$ cat config.mk
export PLATFORM = ihp-sg13g2
export DESIGN_NAME = t10_lcd_ctrl_flat
export DESIGN_NICKNAME = d
export VERILOG_FILES = /design/src/rtl/t10_lcd_pkg.sv /design/src/rtl/t10_lcd_if.sv /design/src/rtl/t10_lcd_byte_writer.sv /design/src/rtl/t10_lcd_ctrl.sv /design/src/flat_wrapper.sv
export SDC_FILE = /design/constraint.sdc
export NUM_CORES = 1
export LEC_CHECK = 0
export BUFFER_PORTS_ARGS = -buffer_cell sg13g2_buf_4
export CORE_MARGIN = 20
export CORE_UTILIZATION = 59
export CTS_BUF_LIST = sg13g2_buf_4
export CTS_CLUSTER_SIZE = 5
export DETAILED_ROUTE_END_ITERATION = 10
export GPL_TIMING_DRIVEN = 0
export PLACE_DENSITY_LB_ADDON = 0.12
export SLEW_MARGIN = 5
export SYNTH_ARGS = -nofsm -noshare
export SYNTH_HDL_FRONTEND = slang
export SYNTH_SLANG_ARGS = --single-unit
$ cat constraint.sdc
create_clock -name clk -period 3.95 [get_ports clk]
set_clock_uncertainty 0.1 [all_clocks]
set_input_delay 0.5925 -clock clk [delete_from_list [all_inputs] [get_ports clk]]
set_output_delay 0.5925 -clock clk [all_outputs]
set_load 0.005 [all_outputs]
$ cat src/rtl/t10_lcd_pkg.sv
// Shared types, LCD command bytes and sizing helpers for the t10 LCD controller.
// The optional T10_LCD_AUTO_REFRESH_EN build changes only the top level.
package t10_lcd_pkg;

    typedef enum logic [1:0] {
        POWERUP,
        INIT,
        IDLE,
        FRAME
    } lcd_state_e;

    typedef enum logic [1:0] {
        W_IDLE,
        W_SETUP,
        W_PULSE,
        W_WAIT
    } wr_phase_e;

    localparam logic [7:0] CMD_FUNC_SET = 8'h38;
    localparam logic [7:0] CMD_DISP_ON  = 8'h0C;
    localparam logic [7:0] CMD_CLEAR    = 8'h01;
    localparam logic [7:0] CMD_ENTRY    = 8'h06;
    localparam logic [7:0] CMD_LINE1    = 8'h80;
    localparam logic [7:0] CMD_LINE2    = 8'hC0;

    localparam int unsigned FRAME_BYTES = 34;
    localparam int unsigned INIT_BYTES  = 4;

    localparam logic [127:0] BLANK_LINE = {16{8'h20}};

    function automatic int unsigned max_u(input int unsigned a, input int unsigned b);
        return (a > b) ? a : b;
    endfunction

    // Power-up command order expected by the panel.
    function automatic logic [7:0] init_cmd(input logic [1:0] idx);
        logic [7:0] cmd;
        case (idx)
            2'd0:    cmd = CMD_FUNC_SET;
            2'd1:    cmd = CMD_DISP_ON;
            2'd2:    cmd = CMD_CLEAR;
            default: cmd = CMD_ENTRY;
        endcase
        return cmd;
    endfunction

endpackage

$ cat src/rtl/t10_lcd_if.sv
// Host-side and panel-side signal bundle of the t10 LCD controller.
// master = host/display logic, slave = the controller.
interface t10_lcd_if;
    import t10_lcd_pkg::*;

    logic [127:0] top;
    logic [127:0] bottom;
    logic         update;
    logic         busy;
    logic         done;
    logic         lcd_rs;
    logic         lcd_rw;
    logic         lcd_en;
    logic [7:0]   lcd_data;

    modport master (
        output top, bottom, update,
        input  busy, done, lcd_rs, lcd_rw, lcd_en, lcd_data
    );

    modport slave (
        input  top, bottom, update,
        output busy, done, lcd_rs, lcd_rw, lcd_en, lcd_data
    );

endinterface

$ cat src/rtl/t10_lcd_byte_writer.sv
// Writes one byte to the panel: setup with en low, enable pulse, then settle wait.
// done is raised in the last wait cycle so a back-to-back start has no gap.
module t10_lcd_byte_writer #(
    parameter int unsigned SETUP_CYC      = 2,
    parameter int unsigned EN_PULSE_CYC   = 5,
    parameter int unsigned CMD_WAIT_CYC   = 400,
    parameter int unsigned CLEAR_WAIT_CYC = 16000,
    parameter int unsigned CW             = 18
) (
    input  logic       clk,
    input  logic       nRst,
    input  logic       start,
    input  logic       rs,
    input  logic [7:0] data,
    input  logic       long_wait,
    output logic       done,
    output logic       lcd_en,
    output logic       lcd_rs,
    output logic [7:0] lcd_data
);
    import t10_lcd_pkg::*;

    localparam logic [CW-1:0] SETUP_LAST = CW'(SETUP_CYC - 1);
    localparam logic [CW-1:0] PULSE_LAST = CW'(EN_PULSE_CYC - 1);
    localparam logic [CW-1:0] CMD_LAST   = CW'(CMD_WAIT_CYC - 1);
    localparam logic [CW-1:0] CLEAR_LAST = CW'(CLEAR_WAIT_CYC - 1);

    wr_phase_e     phase_q, phase_d;
    logic [CW-1:0] cnt_q, cnt_d;
    logic          en_q, en_d;
    logic          rs_q, rs_d;
    logic [7:0]    data_q, data_d;
    logic          long_q, long_d;
    logic [CW-1:0] wait_last;
    logic          accept;

    always_ff @(posedge clk or negedge nRst) begin
        if (!nRst) begin
            phase_q <= W_IDLE;
            cnt_q   <= '0;
            en_q    <= 1'b0;
            rs_q    <= 1'b0;
            data_q  <= '0;
            long_q  <= 1'b0;
        end else begin
            phase_q <= phase_d;
            cnt_q   <= cnt_d;
            en_q    <= en_d;
            rs_q    <= rs_d;
            data_q  <= data_d;
            long_q  <= long_d;
        end
    end

    always_comb begin
        phase_d = phase_q;
        cnt_d   = cnt_q;
        rs_d    = rs_q;
        data_d  = data_q;
        long_d  = long_q;
        accept  = start && ((phase_q == W_IDLE) || done);
        if (accept) begin
            phase_d = W_SETUP;
            cnt_d   = '0;
            rs_d    = rs;
            data_d  = data;
            long_d  = long_wait;
        end else begin
            case (phase_q)
                W_SETUP: begin
                    if (cnt_q == SETUP_LAST) begin
                        phase_d = W_PULSE;
                        cnt_d   = '0;
                    end else begin
                        cnt_d = cnt_q + CW'(1);
                    end
                end
                W_PULSE: begin
                    if (cnt_q == PULSE_LAST) begin
                        phase_d = W_WAIT;
                        cnt_d   = '0;
                    end else begin
                        cnt_d = cnt_q + CW'(1);
                    end
                end
                W_WAIT: begin
                    if (done) begin
                        phase_d = W_IDLE;
                        cnt_d   = '0;
                    end else begin
                        cnt_d = cnt_q + CW'(1);
                    end
                end
                default: phase_d = W_IDLE;
            endcase
        end
    end

    // rs/data stay registered across the whole byte; only en follows the phase.
    always_comb begin
        wait_last = long_q ? CLEAR_LAST : CMD_LAST;
        done      = (phase_q == W_WAIT) && (cnt_q == wait_last);
        en_d      = (phase_d == W_PULSE);
        lcd_en    = en_q;
        lcd_rs    = rs_q;
        lcd_data  = data_q;
    end

endmodule

$ cat src/rtl/t10_lcd_ctrl.sv
// HD44780 16x2 sequencer: power-up wait, init commands, then 34-byte frame writes.
// Define T10_LCD_AUTO_REFRESH_EN to also start a frame when the line buffers change.
module t10_lcd_ctrl #(
    parameter int unsigned POWERUP_CYC    = 150000,
    parameter int unsigned SETUP_CYC      = 2,
    parameter int unsigned EN_PULSE_CYC   = 5,
    parameter int unsigned CMD_WAIT_CYC   = 400,
    parameter int unsigned CLEAR_WAIT_CYC = 16000
) (
    input logic      clk,
    input logic      nRst,
    t10_lcd_if.slave bus
);
    import t10_lcd_pkg::*;

    localparam int unsigned CW = $clog2(max_u(max_u(POWERUP_CYC, CLEAR_WAIT_CYC),
                                              max_u(CMD_WAIT_CYC, max_u(SETUP_CYC, EN_PULSE_CYC))) + 1);
    localparam logic [CW-1:0] PWR_LAST       = CW'(POWERUP_CYC - 1);
    localparam logic [5:0]    LAST_FRAME_IDX = 6'(FRAME_BYTES - 1);
    localparam logic [5:0]    LAST_INIT_IDX  = 6'(INIT_BYTES - 1);

    lcd_state_e    state_q, state_d;
    logic [CW-1:0] pwr_cnt_q, pwr_cnt_d;
    logic [5:0]    idx_q, idx_d;
    logic          pending_q, pending_d;
    logic          done_q, done_d;
    logic [127:0]  snap_top_q, snap_top_d;
    logic [127:0]  snap_bot_q, snap_bot_d;

    logic [5:0]    idx_nxt;
    logic          wr_start;
    logic          wr_rs;
    logic [7:0]    wr_data;
    logic          wr_long;
    logic          wr_done;
    logic          content_changed;
    logic          refresh_req;

    // Character k of a line, k = 0 being the leftmost ([127:120]).
    function automatic logic [7:0] char_at(input logic [127:0] line, input logic [3:0] k);
        logic [127:0] shifted;
        shifted = line << {k, 3'b000};
        return shifted[127:120];
    endfunction

    // {rs, byte} for position n of a frame.
    function automatic logic [8:0] frame_byte(input logic [5:0] n,
                                              input logic [127:0] line1,
                                              input logic [127:0] line2);
        logic [8:0] b;
        if (n == 6'd0)
            b = {1'b0, CMD_LINE1};
        else if (n <= 6'd16)
            b = {1'b1, char_at(line1, 4'(n - 6'd1))};
        else if (n == 6'd17)
            b = {1'b0, CMD_LINE2};
        else
            b = {1'b1, char_at(line2, 4'(n - 6'd18))};
        return b;
    endfunction

    always_ff @(posedge clk or negedge nRst) begin
        if (!nRst) begin
            state_q    <= POWERUP;
            pwr_cnt_q  <= '0;
            idx_q      <= '0;
            pending_q  <= 1'b0;
            done_q     <= 1'b0;
            snap_top_q <= BLANK_LINE;
            snap_bot_q <= BLANK_LINE;
        end else begin
            state_q    <= state_d;
            pwr_cnt_q  <= pwr_cnt_d;
            idx_q      <= idx_d;
            pending_q  <= pending_d;
            done_q     <= done_d;
            snap_top_q <= snap_top_d;
            snap_bot_q <= snap_bot_d;
        end
    end

`ifdef T10_LCD_AUTO_REFRESH_EN
    always_comb content_changed = (bus.top != snap_top_q) || (bus.bottom != snap_bot_q);
`else
    always_comb content_changed = 1'b0;
`endif

    // The next byte is issued in the same cycle the current one reports done,
    // so every byte follows its predecessor without an idle cycle.
    always_comb begin
        state_d     = state_q;
        pwr_cnt_d   = pwr_cnt_q;
        idx_d       = idx_q;
        pending_d   = pending_q;
        done_d      = 1'b0;
        snap_top_d  = snap_top_q;
        snap_bot_d  = snap_bot_q;
        wr_start    = 1'b0;
        wr_rs       = 1'b0;
        wr_data     = '0;
        idx_nxt     = idx_q + 6'd1;
        refresh_req = bus.update || pending_q || content_changed;

        if (bus.update && (state_q != IDLE))
            pending_d = 1'b1;

        case (state_q)
            POWERUP: begin
                if (pwr_cnt_q == PWR_LAST) begin
                    state_d  = INIT;
                    idx_d    = '0;
                    wr_start = 1'b1;
                    wr_data  = init_cmd(2'd0);
                end else begin
                    pwr_cnt_d = pwr_cnt_q + CW'(1);
                end
            end
            INIT: begin
                if (wr_done) begin
                    if (idx_q == LAST_INIT_IDX) begin
                        state_d = IDLE;
                        idx_d   = '0;
                    end else begin
                        idx_d    = idx_nxt;
                        wr_start = 1'b1;
                        wr_data  = init_cmd(idx_nxt[1:0]);
                    end
                end
            end
            IDLE: begin
                if (refresh_req) begin
                    snap_top_d        = bus.top;
                    snap_bot_d        = bus.bottom;
                    pending_d         = 1'b0;
                    state_d           = FRAME;
                    idx_d             = '0;
                    wr_start          = 1'b1;
                    {wr_rs, wr_data}  = frame_byte(6'd0, bus.top, bus.bottom);
                end
            end
            FRAME: begin
                if (wr_done) begin
                    if (idx_q == LAST_FRAME_IDX) begin
                        state_d = IDLE;
                        idx_d   = '0;
                        done_d  = 1'b1;
                    end else begin
                        idx_d            = idx_nxt;
                        wr_start         = 1'b1;
                        {wr_rs, wr_data} = frame_byte(idx_nxt, snap_top_q, snap_bot_q);
                    end
                end
            end
            default: state_d = POWERUP;
        endcase
    end

    always_comb begin
        wr_long    = !wr_rs && (wr_data == CMD_CLEAR);
        bus.busy   = (state_q != IDLE);
        bus.done   = done_q;
        bus.lcd_rw = 1'b0;
    end

    t10_lcd_byte_writer #(
        .SETUP_CYC      (SETUP_CYC),
        .EN_PULSE_CYC   (EN_PULSE_CYC),
        .CMD_WAIT_CYC   (CMD_WAIT_CYC),
        .CLEAR_WAIT_CYC (CLEAR_WAIT_CYC),
        .CW             (CW)
    ) u_writer (
        .clk       (clk),
        .nRst      (nRst),
        .start     (wr_start),
        .rs        (wr_rs),
        .data      (wr_data),
        .long_wait (wr_long),
        .done      (wr_done),
        .lcd_en    (bus.lcd_en),
        .lcd_rs    (bus.lcd_rs),
        .lcd_data  (bus.lcd_data)
    );

endmodule

$ cat src/flat_wrapper.sv
// flat-port wrapper written by rule: the top's interface ports become plain ports
module t10_lcd_ctrl_flat import t10_lcd_pkg::*;
#(
    parameter int unsigned POWERUP_CYC    = 150000,
    parameter int unsigned SETUP_CYC      = 2,
    parameter int unsigned EN_PULSE_CYC   = 5,
    parameter int unsigned CMD_WAIT_CYC   = 400,
    parameter int unsigned CLEAR_WAIT_CYC = 16000
)
  (clk, nRst, bus_top, bus_bottom, bus_update, bus_busy, bus_done, bus_lcd_rs, bus_lcd_rw, bus_lcd_en, bus_lcd_data);
  t10_lcd_if bus_i ();
  input logic clk;
  input logic nRst;
  input wire logic [$bits(bus_i.top)-1:0] bus_top;
  input wire logic [$bits(bus_i.bottom)-1:0] bus_bottom;
  input wire logic [$bits(bus_i.update)-1:0] bus_update;
  output wire logic [$bits(bus_i.busy)-1:0] bus_busy;
  output wire logic [$bits(bus_i.done)-1:0] bus_done;
  output wire logic [$bits(bus_i.lcd_rs)-1:0] bus_lcd_rs;
  output wire logic [$bits(bus_i.lcd_rw)-1:0] bus_lcd_rw;
  output wire logic [$bits(bus_i.lcd_en)-1:0] bus_lcd_en;
  output wire logic [$bits(bus_i.lcd_data)-1:0] bus_lcd_data;
  assign bus_i.top = bus_top;
  assign bus_i.bottom = bus_bottom;
  assign bus_i.update = bus_update;
  assign bus_busy = bus_i.busy;
  assign bus_done = bus_i.done;
  assign bus_lcd_rs = bus_i.lcd_rs;
  assign bus_lcd_rw = bus_i.lcd_rw;
  assign bus_lcd_en = bus_i.lcd_en;
  assign bus_lcd_data = bus_i.lcd_data;
  t10_lcd_ctrl #(.POWERUP_CYC(POWERUP_CYC), .SETUP_CYC(SETUP_CYC), .EN_PULSE_CYC(EN_PULSE_CYC), .CMD_WAIT_CYC(CMD_WAIT_CYC), .CLEAR_WAIT_CYC(CLEAR_WAIT_CYC)) u_core (.clk(clk), .nRst(nRst), .bus(bus_i));
endmodule
# After elaboration in Yosys (flattened, before gate mapping)
# Cells that the tools add are included.
[totals]
output_inout_bits = 13
ff_bits = 315
in_bits = 259
[classes]
eq_ne = 24
shift = 2
muxes = 52
n_reduce_logical = 16
bitwise = 1
n_addsub = 5
n_lt_le_gt_ge = 1
[ops]
columns = ["op", "n"]
rows = [
  ["128-bit by 7-bit << shifter with 128-bit output", 2],
  ["18-bit two-way mux", 4],
  ["18-bit case mux with 3 select lines", 1],
  ["6-bit two-way mux", 7],
  ["8-bit two-way mux", 5],
  ["18-bit by 1-bit adder with 18-bit output (second input constant)", 2],
  ["8-bit case mux with 4 select lines", 1],
  ["9-bit two-way mux", 3],
  ["6-bit case mux with 4 select lines", 1],
  ["2-bit two-way mux", 10],
  ["18-bit by 1-bit == test with 1-bit output (second input constant)", 1],
  ["18-bit by 14-bit == test with 1-bit output", 1],
  ["18-bit == test (second input constant)", 1],
  ["18-bit by 3-bit == test with 1-bit output (second input constant)", 1],
  ["6-bit case mux with 3 select lines", 1],
  ["1-bit two-way mux", 15],
  ["14-bit two-way mux", 1],
  ["2-bit == test (second input constant)", 6],
  ["8-bit by 1-bit == test with 1-bit output (second input constant)", 1],
  ["2-bit by 1-bit != test with 1-bit output (second input constant)", 4],
  ["2-bit case mux with 4 select lines", 1],
  ["6-bit by 1-bit adder with 6-bit output (second input constant)", 1],
  ["2-bit by 1-bit == test with 1-bit output (second input constant)", 3],
  ["6-bit by 2-bit == test with 1-bit output (second input constant)", 1],
  ["other kinds (18)", 27],
]

# Depth between registers and ports, before layout
# Gate-level depths: netlist of run 1.
[logic_depth]
depth_word = 11
mapped_depth = 11

# Modules after synthesis
# Synthesis of run 1 repeated with hierarchy kept, for this count alone.
[unflattened]
cells_unflattened = 1099
area_unflattened_um2 = 26952.8
[by_module_without_submodules]
columns = ["module", "area_each_um2", "instances", "seq_area_each_um2", "cells_each"]
rows = [
  ["t10_lcd_ctrl", 23968.1, 1, 13912.8, 930],
  ["t10_lcd_byte_writer", 2984.7, 1, 1518.7, 169],
]

# Worst setup path after synthesis of run 1
# No wires, ideal clock.
[synth_timing]
kind = "input to register"
from = "input port bus_update"
to = "register u_core.u_writer.cnt_q[1]"
path_slack_ns = 2.295
setup_time_ns = 0.117
t_arrival_ns = 1.438
stages = 8
required_time_ns = 3.733
path_cell_list = "nor2_1 or2_1 buf_1 nand3_1 a21o_2 buf_8 o21ai_1 a21o_1"
[synth_via]
elab_chain_cells = 5
word_cells_on_any_way = 6
[synth_rtl]
columns = ["element", "line", "text"]
rows = [
  ["start: declaration", "flat_wrapper.sv:16", "input wire logic [$bits(bus_i.update)-1:0] bus_update;"],
  ["1-bit logical OR (*)", "t10_lcd_ctrl.sv:102", "refresh_req = bus.update || pending_q || content_changed;"],
  ["1-bit two-way mux (*)", "t10_lcd_ctrl.sv:131", "if (refresh_req) begin"],
  ["1-bit case mux with 4 select lines (*)", "t10_lcd_ctrl.sv:107", "case (state_q)"],
  ["1-bit logical AND (*)", "t10_lcd_byte_writer.sv:61", "accept = start && ((phase_q == W_IDLE) || done);"],
  ["4-bit nonzero test (no line) or 18-bit two-way mux (tied branches)", "--", ""],
  ["end signal: assignment", "t10_lcd_byte_writer.sv:47", "cnt_q <= cnt_d;"],
  ["end: declaration", "t10_lcd_byte_writer.sv:29", "logic [CW-1:0] cnt_q, cnt_d;"],
]
# Every way passes the cells marked *; elsewhere a longest branch is shown, timed or not.
# A chain may end at the register's enable or synchronous reset.

# Worst setup path in the final report of run 1
[layout_timing]
from = "register u_core.idx_q[1]"
to = "register u_core.u_writer.data_q[2], in the netlist u_core.u_writer.lcd_data[2]"
[layout_via]
elab_chain_cells = 9
word_cells_on_any_way = 28
[layout_rtl]
columns = ["element", "line", "text"]
rows = [
  ["start: declaration", "t10_lcd_ctrl.sv:24", "logic [5:0] idx_q, idx_d;"],
  ["start signal: assignment", "t10_lcd_ctrl.sv:74", "idx_q <= idx_d;"],
  ["6-bit by 1-bit adder with 6-bit output", "t10_lcd_ctrl.sv:101", "idx_nxt = idx_q + 6'd1;"],
  ["4-bit by 2-bit subtractor with 4-bit output", "t10_lcd_ctrl.sv:58", "b = {1'b1, char_at(line2, 4'(n - 6'd18))};"],
  ["128-bit by 7-bit << shifter with 128-bit output", "t10_lcd_ctrl.sv:42", "shifted = line << {k, 3'b000};"],
  ["9-bit two-way mux", "t10_lcd_ctrl.sv:55", "else if (n == 6'd17)"],
  ["9-bit two-way mux", "t10_lcd_ctrl.sv:53", "else if (n <= 6'd16)"],
  ["9-bit two-way mux", "t10_lcd_ctrl.sv:51", "if (n == 6'd0)"],
  ["8-bit two-way mux", "t10_lcd_ctrl.sv:143", "if (idx_q == LAST_FRAME_IDX) begin"],
  ["8-bit two-way mux", "t10_lcd_ctrl.sv:142", "if (wr_done) begin"],
  ["8-bit case mux with 4 select lines", "t10_lcd_ctrl.sv:107", ""],
  ["end signal: assignment", "t10_lcd_byte_writer.sv:50", "data_q <= data_d;"],
  ["end: declaration", "t10_lcd_byte_writer.sv:32", "logic [7:0] data_q, data_d;"],
]
# Parallel ways exist; a longest one is shown, timed or not.

==> results of run 1 <==
==> power by group through the flow <==
| stage | clock network [W] | logic [W] | registers [W] |
|---|---|---|---|
| after global routing | 0.00166 | 0.000357 | 0.00445 |
| after detailed placement | 0 | 0.000334 | 0.00449 |
| after floorplan | 0 | 0.000107 | 0.00448 |
| final | 0.00155 | 0.000335 | 0.00445 |
| after global placement | 0 | 0.000311 | 0.00451 |
| after CTS | 0.00153 | 0.000335 | 0.00445 |
==> routing by layer <==
layer	GRT usage	share of wire
Metal2	0.316	0.52
Metal3	0.207	0.45
Metal4	0.00652	0.033
Metal5	0	0
==> stage by stage <==
stage               instance area [µm²]  utilization
floorplan                         26800            -
global placement                  30800        0.694
detailed placement                31600        0.713
CTS                               32800        0.740
global route                      32800        0.740
finish                            32800        0.740
==> worst min-delay path by stage <==
stage / startpoint / to / slack, ns / depth (start not counted)
after floorplan: u_core.pwr_cnt_q[7] / u_core.pwr_cnt_q[7] / 0.16 / 1
after global placement: u_core.pwr_cnt_q[7] / u_core.pwr_cnt_q[7] / 0.18 / 1
after detailed placement: u_core.pwr_cnt_q[7] / u_core.pwr_cnt_q[7] / 0.18 / 1
after CTS: bus_top[77] / u_core.snap_top_q[77] / 0.19 / 2
after global routing: bus_top[77] / u_core.snap_top_q[77] / 0.16 / 2
final: u_core.pwr_cnt_q[7] / u_core.pwr_cnt_q[7] / 0.19 / 1
==> cells in the mapped netlist <==
master	number	share of area
a21o_1	4	0.0019
a21o_2	1	0.00054
a21oi_1	45	0.015
a21oi_2	1	0.00054
a221oi_1	8	0.0043
a22oi_1	16	0.0065
and2_1	12	0.0041
and3_1	3	0.0014
and4_1	6	0.0032
buf_1	24	0.0065
buf_2	41	0.014
buf_4	11	0.0059
buf_8	5	0.0044
dfrbpq_1	315	0.57
inv_1	25	0.0051
inv_2	1	0.00027
mux2_1	243	0.16
mux4_1	65	0.092
nand2_1	32	0.0087
nand2b_1	11	0.0037
nand3_1	17	0.0057
nand3b_1	1	0.00047
nand4_1	19	0.0077
nor2_1	72	0.019
nor2_2	4	0.0016
nor2b_1	10	0.0034
nor2b_2	1	0.00047
nor3_1	12	0.0041
nor4_1	6	0.0024
nor4_2	3	0.0024
o21ai_1	29	0.0098
or2_1	6	0.0020
or3_1	2	0.00095
or4_1	5	0.0027
tielo	1	0.00027
xnor2_1	20	0.011
xor2_1	15	0.0081
==> registers in the layout, summed over array words and instances (netlist names) <==
name                      count
u_core.pwr_cnt_q             18
u_core.bus.done               1
u_core.state_q                2
u_core.snap_bot_q           128
u_core.u_writer.lcd_rs        1
u_core.u_writer.lcd_en        1
u_core.u_writer.phase_q       2
u_core.snap_top_q           128
u_core.u_writer.long_q        1
u_core.pending_q              1
u_core.u_writer.cnt_q        18
u_core.idx_q                  6
u_core.u_writer.lcd_data      8
==> cell type report <==
class / instances / share of cell area
Buffer: 81 / 0.0251
Clock buffer: 81 / 0.0359
Clock inverter: 3 / 0.000664
Inverter: 26 / 0.00437
Multi-Input combinational cell: 669 / 0.318
Sequential cell: 315 / 0.471
Tie cell: 1 / 0.000221
Timing Repair Buffer: 383 / 0.145
==> critical path: stages, from the launching register on <==
cell and delay (ns):
dfrbpq_1 0.22, buf_4 0.13, buf_1 0.25, buf_4 0.20, buf_1 0.39, buf_2 0.24
buf_1 0.41, mux4_1 0.28, a22oi_1 0.12, a21oi_1 0.16, a221oi_1 0.20, o21ai_1 0.14
mux2_1 0.15
==> logic make-up after synthesis <==
| family | after synthesis | share of synthesized area |
|---|---|---|
| other cells | 1 | 0.000270 |
| mux | 308 | 0.257 |
| xor+xnor | 35 | 0.0189 |
| compound gates | 104 | 0.0388 |
| simple gates | 222 | 0.0746 |
| buf+inv | 107 | 0.0360 |
| flops | 315 | 0.575 |
==> results.toml, run 1 <==
[setup_path]
end_kind = "flip-flop"
path_max_fanout = 8
worst_ep_arrival_time_ns = 3.33
regToRegStartpoint = "u_core.idx_q[1]"
crit_type = "reg2reg"
rr_endpoint = "u_core.u_writer.lcd_data[2]"
cp_data_required_time_ns = 4.16
setup.worst_path.start_class = "flip-flop"
rrSetupSlack_ns = 0.83
critPathLaunch = "u_core.idx_q[1]"
reg2reg_depth = 12
setup.worst_path.end = "u_core.u_writer.lcd_data[2]"

[logic_synthesis]
synth_nets = 1351
ys_warn_count = 1
synthCells = 1092
yosysSeqAreaShare = 0.575
synth_seq_cells = 315
synth.distinct_cells = 37
syn_area_um2 = 26800
postSynthAreaPerCell_um2 = 24.6

[drt]
wl_metal4_um = 2090
detail-route-antenna-nets = 0
drtIter0Drc = 573
metal2_length_um = 33000
routedWlPerCell_um = 40.8
drt-pass1-iter-count = 4
route.metal3.wl_um = 28600
routed_via_density = 6.70
drc = 0
drt-total-wl_um = 63700
vias = 10500

[sta]
finalSetupTns_ns = 0
setup_ws_ns = 0.825
setup_viol = 0
final-max-slew-violation-count = 0
tightest_slew_ns = 0.543
grt_setup_unrepaired = "no"
hold_ws_ns = 0.193
timing.final.crit_share = 0.791
drv_fanout = 1
fmax_mhz = 320
hold_viol = 0
max-slew-margin-rel = 0.784
period_needed_ns = 3.12

[floorplan]
design.die.area_um2 = 64200
die_w_um = 253
die_h_um = 253
num_rows = 55
core_area_um2 = 44300
initial_core_util = 0.606
ioPinCount = 272
tap_cells = 0

[layout]
stdcell_count = 1559
multiInputGateArea_um2 = 10400
drive_above_1_share = 0.269
diodes = 0
final_common_cell = "buf_4"
layout-area-overhead-vs-synth_pct = 22.1
nNetsFinal = 1817
register_area_um2 = 15400
final_cell_mix = "362 x buf_4, 315 x dfrbpq_1, 243 x mux2_1"
fillers = 1808

[power_and_ir_drop]
leakage_nw = 970
power-per-cell-area_nw_per_um2 = 193
p_int_w = 0.00537
clockPowerShare = 0.245
combinationalPowerShare = 0.053
vdd_drop_max_uv = 1700
switchingPower_w = 0.000960
p_total_w = 0.00633
swShare = 0.152
pwr-share-seq = 0.702

[placed_design]
dp.cells = 1475
routabilityCongestion = 0.575
place_ws_ns = 0.921
hpwl_um = 51000
portBuffers = 270

[grt]
grt_overflow = 0
grt_max_degree = 17
gr-usage-all-layers = 0.129
grt_pass1_vias = 11300
antenna_found_initial = 0
grt_pass1_wl_um = 92500

[clocking]
cts_tree = "done"
postCtsHoldBufs = 0
clock_path_buffers = 3
htree_levels = 4
tritoncts_num_sinks = 315
cts_setup_buffers = 0
clk_latency_ns = 0.43
cts_made_buffers = 81
post_cts_resized = 0
ctsRootBufferMaster = "buf_4"
path_clk_slew_ns = 0.04

[flow_run]
maxCapViolations = 0

[min_path]
hp-class = "reg2reg"

[run_status]
status = "finished, violations left"
violations = "fanout limit"
(Power assumes the default switching activity.)
==> run 2: changes to the inputs <==
--- a/config.mk
+++ b/config.mk
@@ -7,7 +7,7 @@
 export LEC_CHECK = 0
 export BUFFER_PORTS_ARGS = -buffer_cell sg13g2_buf_4
 export CORE_MARGIN = 20
-export CORE_UTILIZATION = 59
+export CORE_UTILIZATION = 52
 export CTS_BUF_LIST = sg13g2_buf_4
 export CTS_CLUSTER_SIZE = 5
 export DETAILED_ROUTE_END_ITERATION = 10
==> constraint.sdc (replaced) <==
create_clock -name clk -period 2.79 [get_ports clk]
set_clock_uncertainty 0.1 [all_clocks]
set_input_delay 0.4185 -clock clk [delete_from_list [all_inputs] [get_ports clk]]
set_output_delay 0.4185 -clock clk [all_outputs]
set_load 0.005 [all_outputs]
==> run 2 against run 1 <==
The flow still finishes with violations (fanout limit). Via count is 0.28% higher. Die area increased by 11%. Largest power group unchanged. Fmax grew 16%. Worst hold slack lost 0.14 ns. Critical endpoint unchanged. Routed wire length is 2.1% higher. Clock-buffer cell count is the same. Sequential share of layout area decreased by 0.54 points.
==> results.toml, run 2 (same netlist as run 1, synthesis figures left out) <==
[layout]
final_common_cell = "buf_4"
top_regs = "u_core.snap_bot_q (128), u_core.snap_top_q (128)"
diodes = 0
finish.instance_area_um2 = 33200
final_util = 0.655
layout-area-overhead-vs-synth_pct = 23.5
drive_above_1_share = 0.269
final_cell_mix = "362 x buf_4, 315 x dfrbpq_1, 243 x mux2_1"
nNetsFinal = 1840

[sta]
setup_viol = 0
period_needed_ns = 2.70
fmax_mhz = 371
drv_fanout = 1
max-slew-margin-rel = 0.788
timing.final.crit_share = 0.966
final-max-slew-violation-count = 0
grt_setup_unrepaired = "no"
hold_viol = 0
tightest_slew_ns = 0.532

[power_and_ir_drop]
power-per-cell-area_nw_per_um2 = 271
leakage_nw = 1340
vdd_drop_max_uv = 4180

[clocking]
clk_latency_ns = 0.43
cts_made_buffers = 81
clock_path_buffers = 3
path_clk_slew_ns = 0.04
htree_levels = 4
ctsRootBufferMaster = "buf_4"
tritoncts_num_sinks = 315
cts_tree = "done"

[drt]
vias = 10500
drt-total-wl_um = 65000
drtIter0Drc = 559
detail-route-antenna-nets = 0
drc = 0
routedWlPerCell_um = 41.1
drt-pass1-iter-count = 4
routed_via_density = 6.63

[placed_design]
routabilityCongestion = 0.575
portBuffers = 270
dpl_cell_area_um2 = 31600
hpwl_um = 51800

[floorplan]
ioPinCount = 272
design.die.area_um2 = 71400
core_area_um2 = 50600
die_w_um = 267
num_rows = 59
tap_cells = 0
initial_core_util = 0.530
die_h_um = 267

[setup_path]
worst_ep_arrival_time_ns = 2.89
path_max_fanout = 8
setup.worst_path.start_class = "flip-flop"
end_kind = "flip-flop"
cp_data_required_time_ns = 2.99
crit_type = "reg2reg"
regToRegStartpoint = "u_core.idx_q[1]"
critPathLaunch = "u_core.idx_q[1]"

[min_path]
worstHoldStart = "bus_bottom[21]"
hp-class = "in2reg"

[grt]
antenna_found_initial = 0
gr-usage-all-layers = 0.117
grt_overflow = 0
grt_max_degree = 17
grt_pass1_wl_um = 93300
grt_pass1_vias = 11400

[run_status]
status = "finished, violations left"
violations = "fanout limit"

[flow_run]
maxCapViolations = 0
[run 2: layout make-up]
class	instances	area (µm²)
fill	2313	17500
sequential	315	15400
clock inverter	3	21.8
tie	1	7.26
multi-input combinational	669	10400
buffer	81	824
timing repair buffer	406	5120
inverter	26	143
clock buffer	81	1180
[run 2: stage by stage]
step / instances / power, W / TNS [ns] / worst slack (ns) / hold slack (ns)
3_5_place_dp: 1476 / 0.00683 / -1.12 / -0.203 / 0.177
4_1_cts: 1560 / 0.00894 / 0 / 0.0570 / 0.0162
3_3_place_gp: 1362 / 0.00683 / -0.703 / -0.0250 / 0.177
5_1_grt: 1582 / 0.00920 / 0 / 0.00966 / -0.00297
6_report: 1582 / 0.00897 / 0 / 0.0941 / 0.0481
2_1_floorplan: 1092 / 0.00649 / 0 / 1.24 / 0.161
[run 2: worst max-delay path, cell delays in order (launching register included)]
cell and delay, ns:
dfrbpq_1 0.22, buf_4 0.14, buf_1 0.25, buf_4 0.20
buf_2 0.24, buf_2 0.19, buf_2 0.25, mux4_1 0.25
a22oi_1 0.12, a21oi_1 0.16, a221oi_1 0.16, o21ai_1 0.13
mux2_1 0.13
[run 2: final timing paths]
check | depth (start not counted) | to | slack [ns]
worst max-delay path | 12 | u_core.u_writer.lcd_data[2] | 0.09
worst min-delay path | 2 | u_core.snap_bot_q[21] | 0.05
worst max register to register | 12 | u_core.u_writer.lcd_data[2] | 0.09
worst min register to register | 1 | u_core.pwr_cnt_q[7] | 0.19
max in group asynchronous | 6 | u_core.snap_top_q[18] | 1.34
min in group asynchronous | 2 | u_core.snap_top_q[85] | 0.31
[run 2: per-layer routing]
metal | GRT usage | vias up | wire length (µm)
Metal4 | 0.00649 | 5 | 2160
Metal2 | 0.280 | 4959 | 33400
Metal1 | - | 5261 | -
Metal5 | 0 | - | 7
Metal3 | 0.191 | 257 | 29500
[run 2: power by group]
| group | total, W | internal (W) | switching [W] |
|---|---|---|---|
| Sequential | 0.00630 | 0.00623 | 0.0000668 |
| Combinational | 0.000497 | 0.000325 | 0.000172 |
| Clock | 0.00218 | 0.00107 | 0.00111 |
| Total | 0.00897 | 0.00762 | 0.00135 |
[run 2: what timing repair did]
| item | in CTS | in global routing |
|---|---|---|
| endpoints found under the hold margin | 0 | 22 |
| hold buffers | 0 | 22 |
| setup buffers | 0 | 0 |
| setup endpoints to repair | 8 | 4 |
| gates cloned | 0 | 0 |
| gates resized for setup | 4 | 2 |
==> run 3: changes to the inputs <==
--- a/config.mk
+++ b/config.mk
@@ -11,6 +11,7 @@
 export CTS_BUF_LIST = sg13g2_buf_4
 export CTS_CLUSTER_SIZE = 5
 export DETAILED_ROUTE_END_ITERATION = 10
+export GPL_ROUTABILITY_DRIVEN = 0
 export GPL_TIMING_DRIVEN = 0
 export PLACE_DENSITY_LB_ADDON = 0.12
 export SLEW_MARGIN = 5
==> constraint.sdc (replaced) <==
create_clock -name clk -period 2.79 [get_ports clk]
set_clock_uncertainty 0.1 [all_clocks]
set_input_delay 0.279 -clock clk [delete_from_list [all_inputs] [get_ports clk]]
set_output_delay 0.279 -clock clk [all_outputs]
set_load 0.005 [all_outputs]
==> run 3 against run 2 <==
The run still ends with fanout limit unresolved. Sequential share of layout area down 4.8 points. Non-clock buffer count up 234. Critical endpoint unchanged. Power up 3.1%. Design area up 12%. Clock power up 2%. Routed wire length up 12%. Critical path depth unchanged. Utilization up 7.5 points. First-iteration DRC count up 31%. Worst hold slack worse by 0.028 ns. Clock-buffer cell count unchanged.
==> results.toml, run 3 (same netlist as run 1, synthesis figures left out) <==
[floorplan]
ioPinCount = 272
die_h_um = 267
num_rows = 59
core_area_um2 = 50600
die_w_um = 267
design.die.area_um2 = 71400
initial_core_util = 0.530
tap_cells = 0

[layout]
final_cell_mix = "362 x buf_4, 315 x dfrbpq_1, 256 x dlygate4sd3_1"
top_regs = "u_core.snap_bot_q (128), u_core.snap_top_q (128)"
stdcell_count = 1816
register_area_um2 = 15400
drive_above_1_share = 0.235
multiInputGateArea_um2 = 10400
finish.instance_area_um2 = 37000
layout-area-overhead-vs-synth_pct = 37.8
fillers = 1947
nNetsFinal = 2074
diodes = 0
final_common_cell = "buf_4"

[drt]
metal2_length_um = 39100
detail-route-antenna-nets = 0
drtIter0Drc = 733
drc = 0
wl_metal4_um = 3400
vias = 11900
routedWlPerCell_um = 40.2
drt-total-wl_um = 73000
routed_via_density = 6.53
route.metal3.wl_um = 30500
drt-pass1-iter-count = 5

[setup_path]
crit_type = "reg2reg"
cp_top_family = "buffers and inverters"
cp_data_required_time_ns = 2.99
end_kind = "flip-flop"
slowest_stage = "buf_1"
cp_cell_sequence = "buf_4, buf_1, buf_4, buf_2, buf_2, buf_2, mux4_1, a22oi_1, a21oi_1, a221oi_1, o21ai_1, mux2_1"
setup.worst_path.start_class = "flip-flop"
worst_ep_arrival_time_ns = 2.91
worst-path-buf-inv = 6
max_stage_delay_ns = 0.26
cpMostUsedCell = "buf_2"
path_max_fanout = 8

[clocking]
clk_latency_ns = 0.44
cts_made_buffers = 81
ctsRootBufferMaster = "buf_4"
tritoncts_num_sinks = 315
clock_path_buffers = 3
path_clk_slew_ns = 0.04
cts_tree = "done"
htree_levels = 4

[sta]
max-slew-margin-rel = 0.788
tightest_slew_ns = 0.531
period_needed_ns = 2.71
drv_fanout = 1
setup_ws_ns = 0.0788
grt_setup_unrepaired = "no"
finalSetupTns_ns = 0
timing.final.crit_share = 0.972
hold_ws_ns = 0.0196
setup_viol = 0
final-max-slew-violation-count = 0
hold_viol = 0
fmax_mhz = 369

[grt]
grt_max_degree = 17
grt_overflow = 0
grt_pass1_vias = 12700
gr-usage-all-layers = 0.132
antenna_found_initial = 0
grt_pass1_wl_um = 106000

[flow_run]
maxCapViolations = 0

[power_and_ir_drop]
power-per-cell-area_nw_per_um2 = 250
vdd_drop_max_uv = 4230
leakage_nw = 1210

[min_path]
hp-class = "in2reg"

[placed_design]
place_ws_ns = -0.203
hpwl_um = 51800
portBuffers = 270
dp.cells = 1476
dpl_cell_area_um2 = 31600

[run_status]
violations = "fanout limit"
status = "finished, violations left"
run 3: cell count changes in the layout (fill, tap and decap cells not counted), sizes merged:
cell and change:
dlygate4sd3 +234
run 3: path summary, 6_finish.rpt:
| check | startpoint | cells after the start | endpoint | slack (ns) |
|---|---|---|---|---|
| min in group asynchronous | nRst | 2 | u_core.snap_top_q[85] | 0.18 |
| max in group asynchronous | nRst | 6 | u_core.snap_top_q[18] | 1.48 |
| setup reg to reg | u_core.idx_q[1] | 12 | u_core.u_writer.lcd_data[2] | 0.08 |
| setup / recovery | u_core.idx_q[1] | 12 | u_core.u_writer.lcd_data[2] | 0.08 |
| hold / removal | bus_update | 3 | u_core.pending_q | 0.02 |
| hold reg to reg | u_core.pwr_cnt_q[7] | 1 | u_core.pwr_cnt_q[7] | 0.19 |
run 3: metrics by stage:
stage / power (W) / utilization
CTS: 0.00917 / 0.730
floorplan: 0.00649 / -
global route: 0.00945 / 0.730
detailed placement: 0.00683 / 0.624
finish: 0.00925 / 0.730
global placement: 0.00683 / 0.608
run 3: where the power goes:
group | switching [W] | internal (W)
registers | 0.0000707 | 0.00623
clock network | 0.00115 | 0.00107
logic | 0.000229 | 0.000500
total | 0.00145 | 0.00780
run 3: layout make-up:
type | count | area share
plain buffers | 81 | 0.0223
clock buffers | 81 | 0.0318
clock inverters | 3 | 0.000589
inverters | 26 | 0.00388
multi-input cells | 669 | 0.282
flip-flops and latches | 315 | 0.417
tie cells | 1 | 0.000196
repair buffers | 640 | 0.242
run 3: worst register-to-register path: cells and delay by family, from the launching register on:
family / cells / stage delay [ns]
mux: 2 / 0.37
buf+inv: 6 / 1.29
flops: 1 / 0.23
compound gates: 4 / 0.58
run 3: repair_timing:
item | 4_1_cts | 5_1_grt
pin swaps | 0 | 0
hold endpoints to repair | 256 | 0
setup buffers | 0 | 0
setup endpoints to repair | 8 | 4
resized for setup | 4 | 2
hold buffers | 256 | 0
run 3: routing by layer:
layer | global-route usage | part of all wire | up-vias
Metal1 | - | - | 5737
Metal2 | 0.333 | 0.54 | 5776
Metal3 | 0.197 | 0.42 | 347
Metal4 | 0.0132 | 0.047 | 4
Metal5 | 0 | 0.000041 | -
